--- src/rtl/dual_rail_pkg.sv ---
// Shared types and helpers for the dual-rail Gray-walk monitor.
package dual_rail_pkg;

    typedef enum logic [2:0] {
        IDLE,
        FIRST,
        TRACK,
        DONE,
        ERR
    } state_t;

    localparam int          NUM_VARS    = 4;
    localparam logic [15:0] ALL_VISITED = 16'hFFFF;

    function automatic logic [2:0] popcount4(input logic [NUM_VARS-1:0] x);
        logic [2:0] cnt;
        cnt = 3'd0;
        for (int i = 0; i < NUM_VARS; i++) begin
            cnt = cnt + 3'(x[i]);
        end
        return cnt;
    endfunction

endpackage

--- src/rtl/dr_stable_filter.sv ---
// Rail-pair validity check and skew filter: flags a stable candidate once it has been
// seen on STABLE_CYCLES consecutive edges, and a rail fault on a long invalid run.
module dr_stable_filter
    import dual_rail_pkg::*;
#(
    parameter int STABLE_CYCLES = 4
) (
    input  logic                clk,
    input  logic                rst_n,
    input  logic                clr,
    input  logic [NUM_VARS-1:0] rail,
    input  logic [NUM_VARS-1:0] rail_n,
    output logic                stable,
    output logic [NUM_VARS-1:0] cand,
    output logic                rail_fault
);

    localparam int            SW    = $clog2(STABLE_CYCLES + 1);
    localparam logic [SW-1:0] SC    = SW'(STABLE_CYCLES);
    localparam logic [SW-1:0] SC_M1 = SW'(STABLE_CYCLES - 1);

    logic [SW-1:0]       stab_cnt;
    logic [SW-1:0]       invl_cnt;
    logic [NUM_VARS-1:0] prev_p0;
    logic                samp_vld;
    logic                same;

    assign samp_vld = &(rail ^ rail_n);
    assign cand     = rail;
    // A non-zero stab_cnt implies the previous sample was valid.
    assign same     = (stab_cnt != '0) && (cand == prev_p0);

    // Both pulses fire on the edge where the respective counter reaches STABLE_CYCLES.
    assign stable     = samp_vld && same && (stab_cnt == SC_M1);
    assign rail_fault = !samp_vld && (invl_cnt == SC_M1);

    always_ff @(posedge clk or negedge rst_n) begin
        if (!rst_n) begin
            stab_cnt <= '0;
            invl_cnt <= '0;
            prev_p0  <= '0;
        end else if (clr) begin
            stab_cnt <= '0;
            invl_cnt <= '0;
            prev_p0  <= '0;
        end else begin
            prev_p0 <= cand;
            if (samp_vld) begin
                invl_cnt <= '0;
                if (same) begin
                    stab_cnt <= (stab_cnt == SC) ? stab_cnt : stab_cnt + 1'b1;
                end else begin
                    stab_cnt <= SW'(1);
                end
            end else begin
                stab_cnt <= '0;
                invl_cnt <= (invl_cnt == SC) ? invl_cnt : invl_cnt + 1'b1;
            end
        end
    end

endmodule

--- src/rtl/dual_rail_gray_monitor.sv ---
// Receive-side monitor for the dual-rail stimulus bus of f1: Gray-walk enforcement,
// state coverage and per-code truth-table capture.
module dual_rail_gray_monitor
    import dual_rail_pkg::*;
#(
    parameter int STABLE_CYCLES = 4,
    parameter int CNT_W         = 5
) (
    input  logic             clk,
    input  logic             rst_n,
    input  logic             en,
    input  logic             a,
    input  logic             a2,
    input  logic             b,
    input  logic             b2,
    input  logic             c,
    input  logic             c2,
    input  logic             d,
    input  logic             d2,
    input  logic             f_in,
    output logic [3:0]       code,
    output logic             code_vld,
    output logic [CNT_W-1:0] step_cnt,
    output logic [15:0]      visited,
    output logic [15:0]      truth,
    output logic             rail_err,
    output logic             step_err,
    output logic             done
);

    state_t              state, nxt;
    logic                stable;
    logic                rail_fault;
    logic [NUM_VARS-1:0] cand;
    logic                accept;
    logic                single_step;

    logic [3:0]       code_n;
    logic             vld_n;
    logic [CNT_W-1:0] step_n;
    logic [15:0]      vis_n;
    logic [15:0]      truth_n;
    logic             rerr_n;
    logic             serr_n;
    logic             done_n;

    dr_stable_filter #(
        .STABLE_CYCLES(STABLE_CYCLES)
    ) u_filter (
        .clk       (clk),
        .rst_n     (rst_n),
        .clr       (~en),
        .rail      ({a, b, c, d}),
        .rail_n    ({a2, b2, c2, d2}),
        .stable    (stable),
        .cand      (cand),
        .rail_fault(rail_fault)
    );

    // The first accept of a walk is taken even if it matches the retained code.
    assign accept      = stable && ((state == FIRST) || (cand != code));
    assign single_step = (popcount4(cand ^ code) == 3'd1);

    always_comb begin
        nxt     = state;
        code_n  = code;
        vld_n   = 1'b0;
        step_n  = step_cnt;
        vis_n   = visited;
        truth_n = truth;
        rerr_n  = rail_err;
        serr_n  = step_err;
        done_n  = done;

        if (!en) begin
            nxt    = IDLE;
            step_n = '0;
            vis_n  = '0;
            rerr_n = 1'b0;
            serr_n = 1'b0;
            done_n = 1'b0;
        end else begin
            case (state)
                IDLE: begin
                    nxt     = FIRST;
                    truth_n = '0;
                end
                FIRST: begin
                    if (rail_fault) begin
                        rerr_n = 1'b1;
                        nxt    = ERR;
                    end else if (accept) begin
                        code_n        = cand;
                        vld_n         = 1'b1;
                        step_n        = '0;
                        vis_n         = visited | (16'd1 << cand);
                        truth_n[cand] = f_in;
                        nxt           = TRACK;
                    end
                end
                TRACK, DONE: begin
                    if (rail_fault) begin
                        rerr_n = 1'b1;
                        nxt    = ERR;
                    end else if (accept) begin
                        code_n = cand;
                        vld_n  = 1'b1;
                        if (single_step) begin
                            if (step_cnt != {CNT_W{1'b1}}) begin
                                step_n = step_cnt + 1'b1;
                            end
                            vis_n         = visited | (16'd1 << cand);
                            truth_n[cand] = f_in;
                            if ((state == TRACK) && (vis_n == ALL_VISITED)) begin
                                nxt    = DONE;
                                done_n = 1'b1;
                            end
                        end else begin
                            serr_n = 1'b1;
                            nxt    = ERR;
                        end
                    end
                end
                ERR: begin
                    vld_n = accept;
                end
                default: nxt = IDLE;
            endcase
        end
    end

    always_ff @(posedge clk or negedge rst_n) begin
        if (!rst_n) begin
            state    <= IDLE;
            code     <= '0;
            code_vld <= 1'b0;
            step_cnt <= '0;
            visited  <= '0;
            truth    <= '0;
            rail_err <= 1'b0;
            step_err <= 1'b0;
            done     <= 1'b0;
        end else begin
            state    <= nxt;
            code     <= code_n;
            code_vld <= vld_n;
            step_cnt <= step_n;
            visited  <= vis_n;
            truth    <= truth_n;
            rail_err <= rerr_n;
            step_err <= serr_n;
            done     <= done_n;
        end
    end

endmodule

--- config.mk ---
export PLATFORM = asap7
export DESIGN_NAME = dual_rail_gray_monitor
export DESIGN_NICKNAME = d
export VERILOG_FILES = /design/src/rtl/dual_rail_pkg.sv /design/src/rtl/dr_stable_filter.sv /design/src/rtl/dual_rail_gray_monitor.sv
export SDC_FILE = /design/constraint.sdc
export NUM_CORES = 1
export LEC_CHECK = 0
export BUFFER_PORTS_ARGS = -buffer_cell BUFx4_ASAP7_75t_R
export CELL_PAD_IN_SITES_DETAIL_PLACEMENT = 0
export CELL_PAD_IN_SITES_GLOBAL_PLACEMENT = 1
export CORE_MARGIN = 2.5
export CORE_UTILIZATION = 46
export CORNER = TC
export CTS_BUF_LIST = BUFx8_ASAP7_75t_R BUFx16f_ASAP7_75t_R
export DETAILED_ROUTE_END_ITERATION = 7
export PLACE_DENSITY_LB_ADDON = 0.1
export REMOVE_ABC_BUFFERS = 1
export SETUP_SLACK_MARGIN = 5.0
export SYNTH_ARGS = -nofsm -noshare
export SYNTH_HDL_FRONTEND = slang
export SYNTH_HIERARCHICAL = 1
export SYNTH_MINIMUM_KEEP_SIZE = 0
export SYNTH_SLANG_ARGS = --single-unit
export TNS_END_PERCENT = 10
--- constraint.sdc ---
# times in ps, capacitances in fF
create_clock -name clk -period 470 [get_ports clk]
set_input_delay 94 -clock clk [delete_from_list [all_inputs] [get_ports clk]]
set_output_delay 94 -clock clk [all_outputs]
set_load 2 [all_outputs]
; Word level (Yosys, flattened, before mapping)
; Cells that the tools add are included.
[totals]
register_bits = 58
in_bits = 12
output_inout_bits = 45
wordCells = 145
[classes]
add_sub_neg = 6
order_cmp = 2
n_eq_ne = 39
n_shift = 1
n_mux = 58
bitwise_logic = 4
n_reduce_logical = 23
[ops]
columns = operator, n
row1 = $mux W16, 11
row2 = $pmux W16 S3, 1
row3 = $mux W3, 14
row4 = $mux W5, 7
row5 = $pmux W16 S2, 1
row6 = $mux W1, 18
row7 = $ne A2 B2 Y1 const B, 9
row8 = $ne A3 B3 Y1 const B, 6
row9 = $bwmux W16, 1
row10 = $eq A16 B16 Y1 const B, 1
row11 = $or A16 B16 Y16, 1
row12 = $reduce_and A4 Y1, 4
row13 = $shl A1 B4 Y16 const A, 1
row14 = $reduce_and A7 Y1, 2
row15 = $eq A3 B2 Y1 const B, 4
row16 = $ne A4 B4 Y1 const B, 3
row17 = $pmux W3 S4, 1
row18 = $ne A2 B1 Y1 const B, 5
row19 = $ne A5 B5 Y1 const B, 2
row20 = $pmux W5 S2, 1
row21 = $eq A3 B3 Y1 const B, 3
row22 = $xor A4 B4 Y4, 2
row23 = $logic_and A1 B1 Y1, 7
row24 = $add A3 B1 Y3 const B, 2
row25 = other kinds (24), 26

; Longest topological paths before layout
; Gate-level depths: netlist of the first run.
[depth]
depth_word = 10
depth_mapped = 11
mapped_depth_nobuf = 9

; Cells and area by module
; The synthesis of the first run kept the hierarchy.
[by_module_without_submodules]
columns = module, n_inst, cells_per_inst, area_each_um2, seq_area_each_um2
row1 = dual_rail_gray_monitor, 1, 320, 41.961, 18.196
row2 = dr_stable_filter, 1, 53, 8.938, 3.791

; Least setup slack after synthesis of the first run
; No wires, ideal clock.
[synth_path]
kind = input -> register
from = input port c
to = register step_cnt[3]
setup_ps = 18.8
t_arrival_ps = 395.0
required_time_ps = 451.2
setup_slack_ps = 56.2
cell_stages = 10
path_cell_list = XNOR2x1 -> OR4x1 -> AND3x1 -> INVx1 -> AND3x1 -> AND3x1 -> BUFx6f -> AND4x1 -> AND5x1 -> AO21x2
[synth_between]
word_cells_on_any_way = 22
cone_classes = add/sub: 3 / eq/ne: 8 / bitwise: 2 / reduce/logical: 9
[synth_lines]
columns = element, line
row1 = from (decl), dual_rail_gray_monitor.sv:16  ; input logic c,
row2 = $xor A4 B4 Y4 (*), dr_stable_filter.sv:28  ; assign samp_vld = &(rail ^ rail_n);
row3 = $reduce_and A4 Y1 (*), dr_stable_filter.sv:28
row4 = $logic_not A1 Y1 (*), dr_stable_filter.sv:35  ; assign rail_fault = !samp_vld && (invl_cnt == SC_M1);
row5 = $logic_and A1 B1 Y1 (*), dr_stable_filter.sv:35
row6 = via rail_fault, dual_rail_gray_monitor.sv:33  ; logic rail_fault;
row7 = $ne A3 B3 Y1 (no source line), -
row8 = $reduce_and A7 Y1 (no source line) (*), -
row9 = to (signal assigned), dual_rail_gray_monitor.sv:147  ; step_cnt <= step_n;
row10 = to (decl), dual_rail_gray_monitor.sv:23  ; output logic [CNT_W-1:0] step_cnt,
; Mark *: on every way through the listed nets, which the timed path passes. The rest lies on a longest branch.
; A chain may end at the register's enable or synchronous reset.

; Final worst setup path of the first run
; Ends and elaborated chain as after synthesis.

==> results of run 1 <==
## area by class of cell
cell class                      instances  area [sq um]
Inverter                               71          3.11
Clock buffer                           12          2.10
Timing Repair Buffer                   60          6.07
Tie cell                               58          2.54
Clock inverter                          3         0.175
Fill cell                             623          45.3
Multi-Input combinational cell        223          24.0
Sequential cell                        58          22.0
Tap cell                               76          2.22
## sequential cells by signal, indices dropped and copies added (netlist names)
register / flops
code: 4
code_vld: 1
done: 1
rail_err: 1
state: 3
step_cnt: 5
step_err: 1
truth: 16
u_filter/invl_cnt: 3
u_filter/prev_p0: 4
u_filter/stab_cnt: 3
visited: 16
## cells in the final DEF, fill, tap and decap left out, types with 2 or more instances in the layout
cell type and n:
OR4x1_ASAP7_75t_R 5, XNOR2x1_ASAP7_75t_R 4, OA21x2_ASAP7_75t_R 26, OA211x2_ASAP7_75t_R 6, BUFx8_ASAP7_75t_R 12, AND4x1_ASAP7_75t_R 6, OA22x2_ASAP7_75t_R 2, AO21x1_ASAP7_75t_R 33
AND4x2_ASAP7_75t_R 4, OAI22x1_ASAP7_75t_R 13, AND5x1_ASAP7_75t_R 3, NAND2x1_ASAP7_75t_R 9, XNOR2x2_ASAP7_75t_R 2, INVx1_ASAP7_75t_R 72, AND2x2_ASAP7_75t_R 28, XOR2x1_ASAP7_75t_R 14
XOR2x2_ASAP7_75t_R 2, BUFx3_ASAP7_75t_R 4, NAND3x1_ASAP7_75t_R 2, TIEHIx1_ASAP7_75t_R 58, NOR2x1_ASAP7_75t_R 14, AND3x1_ASAP7_75t_R 13, DFFASRHQNx1_ASAP7_75t_R 58, OR2x2_ASAP7_75t_R 6
BUFx4_ASAP7_75t_R 56, AOI21x1_ASAP7_75t_R 6, OAI21x1_ASAP7_75t_R 6, OR3x1_ASAP7_75t_R 13
## routing by layer
layer | vias up | routed length, um
M1 | 1354 | -
M6 | 0 | 0
M7 | - | 0
M5 | 0 | 34
M4 | 45 | 114
M2 | 1989 | 447
M3 | 188 | 533
## where the power goes
part           internal, mW  switching, mW  leakage [nW]  total (mW)
Combinational        0.0549         0.0691          39.8       0.124
Sequential           0.0927        0.00674          8.55      0.0994
Clock                0.0876         0.0553          3.02       0.143
Total                 0.235          0.131          51.4       0.366
## metrics by stage
stage	area [sq um]	setup WS (ps)	hold slack, ps	utilization [%]
after global placement	59.9	32.7	56.9	55.7
final	62.1	78.8	56.8	57.8
after global routing	62.1	69.9	58.4	57.8
after detailed placement	59.9	28.0	57.1	55.7
after floorplan	51.6	26.2	54.8	-
after CTS	62.1	81.2	57.3	57.8
## worst max-delay path by stage
| stage | startpoint | to | slack (ps) | cells after the start |
|---|---|---|---|---|
| 6_report | c | step_cnt[3] | 79 | 10 |
| 5_1_grt | d | step_cnt[3] | 70 | 11 |
| 4_1_cts | c | step_cnt[3] | 81 | 10 |
| 3_5_place_dp | c | step_cnt[3] | 28 | 10 |
| 3_3_place_gp | c | step_cnt[3] | 33 | 10 |
| 2_1_floorplan | c | step_cnt[3] | 26 | 9 |
## worst reg2reg max path, delay by kind of cell (launching register included)
kind | cells | stage delay [ps]
buffers and inverters | 1 | 10
DFF | 1 | 61
AOI/OAI and AO/OA | 2 | 52
and+or+nand+nor | 5 | 205
xor gates and xnor gates | 1 | 24
## cell families (layout without fill, tap and decap cells)
| group | after synthesis | in the layout | synth area share [%] |
|---|---|---|---|
| AND/OR/NAND/NOR | 104 | 104 | 18.9 |
| buffers and inverters | 90 | 146 | 9.57 |
| other | 2 | 58 | 0.172 |
| XOR/XNOR | 22 | 22 | 7.45 |
| AO/OA/AOI/OAI | 97 | 97 | 20.7 |
| flip-flops | 58 | 58 | 43.2 |
==> run summary, run 1 <==
The flow ran to the end, and the final reports show no timing, DRC or antenna violations. The synthesized area divided by synthesized cell count is 0.136 sq um. The overall track demand over capacity in global routing came out at 5.68%. Of all flip-flops after synthesis, the portion carrying an async set or reset was 100%. The net total in the final layout came out at 493. The number of antenna cells inserted is 0. The worst reg-to-reg path cell count came out at 9. The number of warnings issued by yosys is 33. In this run the critical register-to-register path is launched from u_filter/prev_p0[2]. The number of setup violations in the final report is 0. After clock tree synthesis, the clock-pin slew on the worst setup and hold paths is 14 ps.

The via count of the first global-routing pass is 3362. The part of the cycle the worst path needs came out at 83.2%. Sorting the synthesized cells by area gives the leading types as DFFASRHQNx1_ASAP7_75t_R 43%, INVx1_ASAP7_75t_R 6.1%, AO21x1_ASAP7_75t_R 5.7%. The number of standard cells in the final layout excluding fillers is 561. The critical path goes through BUFx4 > XNOR2x1 > OR4x1 > AND3x1 > INVx1 > AND3x1 > AND3x1 > AND4x1 > AND5x1 > AO21x2. Clock tree synthesis inserted a total of 9 buffers. The total negative slack for setup checks came out at 0 ps.

The die covers 241 sq um. Broken down by cell family, the worst path's largest delay share belongs to simple AND/OR/NAND/NOR gates. STA classifies the critical path endpoint as a register.

In this run, distinct cell masters in the synthesized netlist total 34. The clock latency reported for the late side of the worst-skew pair came out at 53 ps. The total of buffers placed on input and output ports came out at 56.

The number of slew-limit violations in the final report came out at 0. Counting flops and latches in the post-synthesis netlist gives 58. The first-pass GRT wire length is 1770 um. The routed wire length per instance is 2.01 um.

The most common cell type on the critical path is AND3x1_ASAP7_75t_R. The static leakage is 51.4 nW. During I/O placement, the number of pins put on the boundary was 57. The cell area that synthesis handed to floorplanning was 50.9 sq um. The source of the worst hold timing path is truth[15]. For the worst setup path, the data arrival time is 425 ps.

The global placement routability congestion is 0.541. The critical path start-end classification is input pin to register. The dominant register cell in the synthesized netlist is DFFASRHQNx1_ASAP7_75t_R. The maximum operating frequency came out at 2.56 GHz. The power per standard cell area came out at 5900 nW/um^2. The area added between synthesis and finish came out at 22.1%. Total power for the finished layout comes to 0.366 mW. The post-route DRC violation count came out at 0. The number of instances in the placed design is 546.

For the pin with the worst max-slew slack, the measured transition is 146 ps. Together, buffers and inverters on the worst path number 2. The starting density of the core came out at 47.4%.

The register-to-register setup slack is 100 ps. The number of stages on the worst hold path came out at 1. The endpoint identified for the worst register-to-register timing path is step_cnt[3]. The number of endpoints with negative hold slack in the final report came out at 0. After detailed routing, the number of vias per cell comes to 6.37. The number of sinks handled by clock tree synthesis came out at 58. The max-cap check violation count came out at 0. In the synthesized netlist, the cells that appear most often are 71 x INVx1_ASAP7_75t_R, 58 x DFFASRHQNx1_ASAP7_75t_R, 33 x AO21x1_ASAP7_75t_R. The final clock skew came out at 2.45 ps. The worst hold path class is register to register. The sequential share of the synthesized area is 43.2%. The destination of the worst hold path is truth[15]. The remaining global-route overflow is 0. The die boundary height is 15.5 um.

The share of layout cells above drive strength 1 came out at 31.3%. Summing over every cut layer, the via total after detailed routing is 3576. Among all cell types in the netlist, the one instantiated most often is INVx1_ASAP7_75t_R. The number of cell rows came out at 38. TritonCTS built the clock tree. The number of nets with antenna violations after routing is 0. The total wire length is 1130 um. The final critical delay including setup and external delays came out at 391 ps. Across the VDD grid, the largest voltage drop is 0.00210 V. The routing usage on M3 came out at 10.7%. STA classifies the critical path startpoint as an input pin.

The maximum number of pins on one net before global-route repair came out at 59. The data required time of the worst path came out at 503 ps. The top cell type by area accounts for 43.2% of the synthesized area. The master cell of the clock root buffer is BUFx8_ASAP7_75t_R.

The highest fanout seen on the critical path came out at 14. The half-perimeter wire length after detailed placement came out at 854 um. The library cell occupying the most area in the post-synthesis netlist is DFFASRHQNx1_ASAP7_75t_R. The remaining max-slew budget at the tightest pin came out at 54.3%.

Setup repair after global routing left no endpoint under its margin. The routing usage on M4 came out at 2.76%. The busiest layer in global routing is M2. Counting every instance in the synthesized netlist gives 373. The area inside the core boundary is 107 sq um. The quantity of hold-fixing buffers added after cts is 0.

The maximum level of the CTS H-tree is 3. The starting DRC count in detailed routing is 59. In this design, the stage delay of the slowest critical-path cell is 44 ps. The post-cts gate resize count is 0. The cell type of the slowest stage on the worst timing path is AND5x1_ASAP7_75t_R. For this run, the detailed router's first-pass iteration total came to 2.

The horizontal die dimension came out at 15.5 um. The M2 usage in global routing came out at 12.7%. The clock tree buffer depth came out at 2. The number of setup buffers added after CTS is 0.
No activity file was read; power rests on OpenSTA's default activity.
==> inputs of run 2 (changes only) <==
--- a/config.mk
+++ b/config.mk
@@ -5,11 +5,12 @@
 export SDC_FILE = /design/constraint.sdc
 export NUM_CORES = 1
 export LEC_CHECK = 0
+export ABC_AREA = 1
 export BUFFER_PORTS_ARGS = -buffer_cell BUFx4_ASAP7_75t_R
 export CELL_PAD_IN_SITES_DETAIL_PLACEMENT = 0
 export CELL_PAD_IN_SITES_GLOBAL_PLACEMENT = 1
 export CORE_MARGIN = 2.5
-export CORE_UTILIZATION = 46
+export CORE_UTILIZATION = 42
 export CORNER = TC
 export CTS_BUF_LIST = BUFx8_ASAP7_75t_R BUFx16f_ASAP7_75t_R
 export DETAILED_ROUTE_END_ITERATION = 7
==> constraint.sdc (replaced) <==
# times in ps, capacitances in fF
create_clock -name clk -period 330 [get_ports clk]
set_input_delay 66 -clock clk [delete_from_list [all_inputs] [get_ports clk]]
set_output_delay 66 -clock clk [all_outputs]
set_load 2 [all_outputs]
==> run summary, run 2 <==
The post-synthesis async set-or-reset flop share came to 100% (unchanged). The first-pass iteration count of the detailed router is 2 (unchanged). The overall track demand over capacity in global routing is 5.66% (-0.023 points). The synthesized area divided by synthesized cell count was 0.132 sq um (-3.4%).

The die boundary height is 16.9 um (+9.1%). The number of warnings issued by yosys came out at 33 (unchanged). The routed design could run at a clock period as short as 333 ps.

The clock slew at the register clock pins of the worst setup and hold paths is 15 ps (about the same). The maximum number of pins on one net before global-route repair came out at 59 (unchanged). The clock latency reported for the late side of the worst-skew pair came out at 53 ps (about the same).

The post-route DRC violation count is 0 (unchanged). The via count of the routed design is 4292 (+20%). The number of slew-limit violations in the final report came out at 0 (unchanged). The final clock skew came out at 3.06 ps (+0.608 ps). The commonest cells after synthesis are 85 x INVx1_ASAP7_75t_R, 59 x NOR2x1_ASAP7_75t_R, 58 x DFFASRHQNx1_ASAP7_75t_R.

The number of buffers created by CTS came out at 9 (unchanged). The number of endpoints with negative hold slack in the final report is 0 (unchanged). The top-level port count came to 57 (unchanged).

The relative contribution of sequential cells to total power is 24.0% (-3.1 points). The tree is rooted in a BUFx8_ASAP7_75t_R. The data required time of the worst path is 364 ps (-139 ps). Sorting the synthesized cells by area gives the leading types as DFFASRHQNx1_ASAP7_75t_R 37%, OAI21x1_ASAP7_75t_R 9.0%, NOR2x1_ASAP7_75t_R 8.6%. The horizontal die dimension is 16.9 um (+9.1%). The total wire length came out at 1290 um (+14%). In the layout the commonest cells are 87 x INVx1_ASAP7_75t_R, 62 x BUFx3_ASAP7_75t_R, 58 x DFFASRHQNx1_ASAP7_75t_R, 58 x TIEHIx1_ASAP7_75t_R, 57 x NOR2x1_ASAP7_75t_R.

The die outline area came out at 287 sq um (+19%). The power per standard cell area came out at 8120 nW/um^2 (+38%). The clock power share is 29.6% (-9.4 points).

The maximum VDD drop came out at 0.00329 V (+56%). The highest routing layer actually used is M5. The number of setup violations in the final report came out at 6 (+6). In the post-synthesis netlist, the cell with the most instances is INVx1_ASAP7_75t_R. The remaining global-route overflow is 0 (unchanged). The setup slack at placement came to -32.6 ps (-60.6 ps). The instance count of the mapped netlist was 454 (+22%).

The share of layout cells above drive strength 1 came out at 32.5% (+1.2 points). The area inside the core boundary was 138 sq um (+28%). The largest total area in the synthesized netlist belongs to DFFASRHQNx1_ASAP7_75t_R. The flow ran to the end, but the final reports show violations. The largest registers in the layout are truth: 16 flops, visited: 16 flops, step_cnt: 5 flops. Setup repair after global routing could not meet its margin everywhere. The number of antenna cells inserted came out at 0 (unchanged). The net switching component of the power is 0.267 mW (+100%). The number of register bits inferred by synthesis is 58 (unchanged). The cell-internal power came to 0.364 mW (+55%). The combinational group share of total power is 46.4% (+13 points).

The highest fanout seen on the critical path is 16 (+2). The max-cap check violation count came to 0 (unchanged). The library cell used most frequently in the layout, excluding fill and tap cells, is INVx1_ASAP7_75t_R. The sequential share of the synthesized area is 36.7% (-6.5 points). The global placement routability congestion came out at 0.526 (-2.8%). The starting density of the core is 43.4% (-4.0 points). The quantity of hold-fixing buffers added after cts is 0 (unchanged). The number of cell rows is 43 (+13%). The cell type of the slowest stage on the worst timing path is DFFASRHQNx1_ASAP7_75t_R. The routed wire length per instance is 1.79 um (-11%). The dominant register cell in the synthesized netlist is DFFASRHQNx1_ASAP7_75t_R.

The arrival time at the worst endpoint is 366 ps (-58 ps). The slew at the pin with the worst max-slew slack is 158 ps (+12.0 ps). The starting DRC count in detailed routing is 75 (+27%). The via count of the first global-routing pass came to 4030 (+20%). The net total in the final layout came out at 641 (+30%).

The number of nets with antenna violations after routing is 0 (unchanged). The area added between synthesis and finish came out at 29.9%. The maximum operating frequency came out at 3.01 GHz. The worst setup path is captured at a register. The half-perimeter wire length after detailed placement came out at 1010 um (+18%). The combined area of all synthesized cells is 59.8 sq um (+18%). The worst path uses 101% of the clock period. The static leakage is 65.7 nW (+28%). The final reports fail on setup timing. The maximum cell stage delay along the critical path is 65 ps (+21 ps). The tightest min-delay check is of the input pin to async pin type. The remaining max-slew budget at the tightest pin is 50.5% (-3.7 points). The area share of the leading cell type in the synthesized netlist came out at 36.7% (-6.5 points). The number of filler cells placed in the layout came to 788 (+26%). The proportion of total power due to net switching is 42.3% (+6.5 points).

The minimum setup slack in the final design is -2.63 ps (-81.4 ps). The total of buffers placed on input and output ports is 56 (unchanged). TritonCTS built the clock tree.

The final cell utilization of the core is 56.3% (-1.5 points). The number of library cell types mapped by synthesis is 28 (-18%). The wire length on M4 came out at 109 um (-4.4%). The first-pass GRT wire length is 2060 um (+16%). The worst setup path is launched from a register. The signal on the critical path passes through XOR2x2 > NAND2x2 > NOR2x1 > NAND3x1 > NOR2x1 > BUFx3 > AOI21x1 > NOR2x1 > NAND2x2 > BUFx12f > OAI21x1 > OAI21x1. The sum of internal, switching and leakage power is 0.631 mW (+72%). The worst hold slack across all endpoints is 34.1 ps (-22.7 ps). The critical path in this run is classified as register to register. The number of sinks handled by clock tree synthesis came to 58 (unchanged). The M2 routed wirelength after detailed routing came out at 521 um (+17%).

The M3 routed wirelength is 624 um (+17%). The most common cell type on the critical path is NOR2x1_ASAP7_75t_R. The clock tree buffer depth came out at 2 (unchanged). The maximum level of the CTS H-tree came out at 3 (unchanged).

The detailed-route vias per instance is 5.97 (-6.4%).
[run 2: timing repair]
item	CTS	global route
setup endpoints to repair	20	41
resized for setup	2	8
pin swaps	7	14
cloned	0	1
setup buffers	2	2
[run 2: logic make-up after synthesis]
| logic type | after synthesis | share of synthesized area, % |
|---|---|---|
| flip-flops | 58 | 36.7 |
| XOR/XNOR | 24 | 6.53 |
| AND/OR/NAND/NOR | 167 | 27.2 |
| other | 2 | 0.146 |
| buffers and inverters | 103 | 9.41 |
| AO/OA/AOI/OAI | 100 | 20.0 |
[run 2: per-layer routing]
layer / vias to the layer above / global-route usage [%]
M7: - / 0
M6: 0 / 0
M5: 0 / 1.77
M4: 39 / 2.21
M3: 156 / 10.9
M2: 2405 / 12.7
M1: 1692 / -
[run 2: per-stage QoR]
| stage | TNS [ps] | area (sq um) | std cells |
|---|---|---|---|
| after floorplan | -1121 | 60.5 | 493 |
| after global placement | -917 | 74.6 | 699 |
| after detailed placement | -1068 | 74.6 | 699 |
| after CTS | -0.897 | 77.0 | 716 |
| after global routing | -327 | 77.7 | 719 |
| final | -8.42 | 77.7 | 719 |
[run 2: critical path, delay by kind of cell (launching register included)]
kind / cells / cell delay, ps
xor gates and xnor gates: 1 / 34
buffers and inverters: 2 / 47
AOI/OAI and AO/OA: 3 / 41
and+or+nand+nor: 6 / 115
DFF: 1 / 65
[run 2: worst paths after layout]
| check | depth (start not counted) | slack (ps) | start | endpoint |
|---|---|---|---|---|
| worst max register to register | 12 | -3 | u_filter/prev_p0[1] | truth[7] |
| worst min register to register | 1 | 59 | done | done |
| max in group asynchronous | 1 | 249 | rst_n | step_cnt[1] |
| worst max-delay path | 12 | -3 | u_filter/prev_p0[1] | truth[7] |
| worst min-delay path | 1 | 34 | rst_n | truth[10] |
| min in group clk | 2 | 44 | d | u_filter/prev_p0[0] |
[run 2: final cells by class]
class                   count  area [sq um]  share of cell area, %
tie cells                  58          2.54                   3.26
inverters                  86          3.81                   4.90
flip-flops and latches     58          22.0                   28.3
repair buffers            125          12.4                   15.9
well taps                  86          2.51                   3.23
clock inverters             5         0.277                  0.356
multi-input cells         291          32.5                   41.8
clock buffers              10          1.75                   2.25
[run 2: power groups by stage]
stage / Sequential (mW) / Combinational (mW) / Clock, mW
finish: 0.151 / 0.293 / 0.187
CTS: 0.152 / 0.285 / 0.190
floorplan: 0.154 / 0.202 / 0
global route: 0.152 / 0.309 / 0.198
detailed placement: 0.154 / 0.284 / 0
global placement: 0.154 / 0.282 / 0
==> inputs of run 3 (changes only) <==
--- a/config.mk
+++ b/config.mk
@@ -10,7 +10,7 @@
 export CELL_PAD_IN_SITES_DETAIL_PLACEMENT = 0
 export CELL_PAD_IN_SITES_GLOBAL_PLACEMENT = 1
 export CORE_MARGIN = 2.5
-export CORE_UTILIZATION = 42
+export CORE_UTILIZATION = 51
 export CORNER = TC
 export CTS_BUF_LIST = BUFx8_ASAP7_75t_R BUFx16f_ASAP7_75t_R
 export DETAILED_ROUTE_END_ITERATION = 7
==> constraint.sdc (replaced) <==
# times in ps, capacitances in fF
create_clock -name clk -period 399 [get_ports clk]
set_input_delay 79.8 -clock clk [delete_from_list [all_inputs] [get_ports clk]]
set_output_delay 79.8 -clock clk [all_outputs]
set_load 2 [all_outputs]
==> run summary, run 3 (synthesis gave the netlist of run 2 again) <==
The run finished with clean final reports. In the layout the commonest cells are 87 x INVx1_ASAP7_75t_R, 59 x NOR2x1_ASAP7_75t_R, 58 x DFFASRHQNx1_ASAP7_75t_R, 58 x TIEHIx1_ASAP7_75t_R, 56 x BUFx4_ASAP7_75t_R. The multi-input gate area in the final layout is 32.1 sq um (-0.99%). The maximum level of the CTS H-tree was 3 (unchanged). The setup slack at placement came out at 3.02 ps (+35.6 ps). The part of the cycle the worst path needs was 89.6% (-11 points). The number of endpoints with negative hold slack in the final report came out at 0 (unchanged). The worst setup path is launched from a register. The total negative slack for setup checks came out at 0 ps (+8.42 ps). Setup repair after global routing left no endpoint under its margin. The maximum operating frequency came out at 2.80 GHz (-7.0%). The area inside the core boundary came out at 113 sq um (-18%). The cell-internal power is 0.293 mW (-19%).

The combinational group share of total power is 41.7% (-4.7 points). The area added between synthesis and finish came out at 20.1%. The slew at the pin with the worst max-slew slack came out at 152 ps (-6.70 ps). In the final layout, the registers with the most flip-flops are truth: 16 flops, visited: 16 flops, step_cnt: 5 flops. The proportion of total power due to net switching came to 42.0% (-0.24 points).

The area of all sequential standard cells came out at 22.0 sq um (unchanged). The global placement routability congestion came to 0.574 (+9.1%). The arrival time at the worst endpoint is 405 ps (+39 ps). The master cell of the clock root buffer is BUFx8_ASAP7_75t_R.

The detailed-route vias per instance came out at 6.14 (+2.9%). The routed wire length per instance came out at 1.81 um (+1.1%). The via count of the routed design came out at 4017 (-6.4%). The number of cell rows was 39 (-9.3%). The first-pass iteration count of the detailed router is 2 (unchanged).

The overall track demand over capacity in global routing is 5.92% (+0.26 points). The clock slew at the register clock pins of the worst setup and hold paths came out at 14 ps (about the same). The highest fanout seen on the critical path is 9 (-7). The first-pass GRT wire length is 1880 um (-8.7%).

The remaining global-route overflow is 0 (unchanged). The number of nets with antenna violations after routing came out at 0 (unchanged). The number of slew-limit violations in the final report is 0 (unchanged). The horizontal die dimension is 15.8 um (-6.5%). The clock tree buffer depth is 2 (unchanged). The quantity of hold-fixing buffers added after cts is 0 (unchanged). The relative contribution of sequential cells to total power is 24.9% (+0.9 points). The die outline area came out at 251 sq um (-13%). The final critical delay including setup and external delays came to 358 ps (+24.9 ps). The maximum number of pins on one net before global-route repair is 59 (unchanged). The number of sinks handled by clock tree synthesis is 58 (unchanged). The remaining max-slew budget at the tightest pin is 52.6% (+2.1 points).

The post-route DRC violation count was 0 (unchanged). The number of filler cells placed in the layout came out at 667 (-15%). The final clock skew came out at 2.54 ps (-0.524 ps).

The total wire length was 1190 um (-8.1%). The clock power share came out at 33.4% (+3.8 points). The maximum VDD drop came out at 0.00360 V (+9.4%).

The max-cap check violation count came to 0 (unchanged). The share of layout cells above drive strength 1 came out at 25.2% (-7.4 points). In this run the worst hold path is classified as input pin to async pin. The post-cts gate resize count came out at 0 (-2). The net total in the final layout came out at 583 (-9.0%). The data required time of the worst path came out at 446 ps (+83 ps). The minimum setup slack in the final design came out at 41.4 ps (+44.1 ps). The number of buffers added for setup after CTS was 0 (-2). The worst setup path is of the register to register kind. The static leakage came to 55.1 nW (-16%). The die boundary height came out at 15.8 um (-6.5%). The starting DRC count in detailed routing is 61 (-19%). The top-level port count came out at 57 (unchanged).

The half-perimeter wire length after detailed placement came out at 918 um (-9.0%). Leaving out fill and tap cells, the most frequent cell in the layout is INVx1_ASAP7_75t_R. The total of buffers placed on input and output ports is 56 (unchanged).

The number of setup violations in the final report came to 0 (-6). The net switching component of the power is 0.213 mW (-20%). The critical path capture point type is a register. The power per standard cell area was 7050 nW/um^2 (-13%). The number of antenna cells inserted came out at 0 (unchanged). The via count of the first global-routing pass is 3782 (-6.2%).

TritonCTS built the clock tree. The number of buffers created by CTS came out at 9 (unchanged). The clock latency reported for the late side of the worst-skew pair is 52 ps (about the same). The starting density of the core is 52.9% (+9.5 points).
## run 3: stage by stage
step,instance area [sq um],util (%),hold slack (ps),instances,power (mW)
2_1_floorplan,60.5,-,56.4,493,0.294
3_5_place_dp,69.5,61.4,59.0,638,0.341
4_1_cts,71.8,63.5,53.7,654,0.510
3_3_place_gp,69.5,61.4,58.7,638,0.339
6_report,71.8,63.5,52.1,654,0.506
5_1_grt,71.8,63.5,50.0,654,0.526
## run 3: layout make-up
cell class | count | share of cell area (%)
clock buffer | 12 | 2.92
clock inverter | 4 | 0.284
inverter | 86 | 5.30
multi-input combinational | 291 | 44.7
sequential | 58 | 30.6
tap | 78 | 3.17
tie | 58 | 3.53
timing repair buffer | 67 | 9.46
## run 3: layer usage
layer,GRT usage (%),wire length (um),vias up
M3,11.5,568,165
M2,13.2,472,2229
M7,0,0,-
M4,2.42,111,43
M5,1.85,32,0
M6,0,0,0
M1,-,-,1580
## run 3: path summary, 6_finish.rpt
path	depth (start not counted)	startpoint	endpoint	slack [ps]
max in group asynchronous	1	rst_n	u_filter/invl_cnt[2]	307
worst max-delay path	11	u_filter/prev_p0[3]	code[3]	41
worst min register to register	1	done	done	59
worst min-delay path	1	rst_n	step_cnt[2]	52
min in group clk	1	done	done	59
worst max register to register	11	u_filter/prev_p0[3]	code[3]	41
## run 3: power by group through the flow
stage | combinational, mW | sequential (mW) | clock [mW]
2_1_floorplan | 0.167 | 0.128 | 0
3_3_place_gp | 0.211 | 0.129 | 0
3_5_place_dp | 0.212 | 0.129 | 0
4_1_cts | 0.213 | 0.126 | 0.170
5_1_grt | 0.222 | 0.127 | 0.176
6_report | 0.211 | 0.126 | 0.169
## run 3: critical path, cell delays in order (launching register included)
cell and delay [ps]:
DFFASRHQNx1_ASAP7_75t_R 65, XOR2x2_ASAP7_75t_R 34, NAND2x1_ASAP7_75t_R 20, NOR2x1_ASAP7_75t_R 21
NAND3x1_ASAP7_75t_R 25, NOR2x1_ASAP7_75t_R 23, OAI21x1_ASAP7_75t_R 19, OR2x2_ASAP7_75t_R 31
NOR2x1_ASAP7_75t_R 16, NAND2x1_ASAP7_75t_R 50, NOR2x1_ASAP7_75t_R 21, AO21x1_ASAP7_75t_R 25
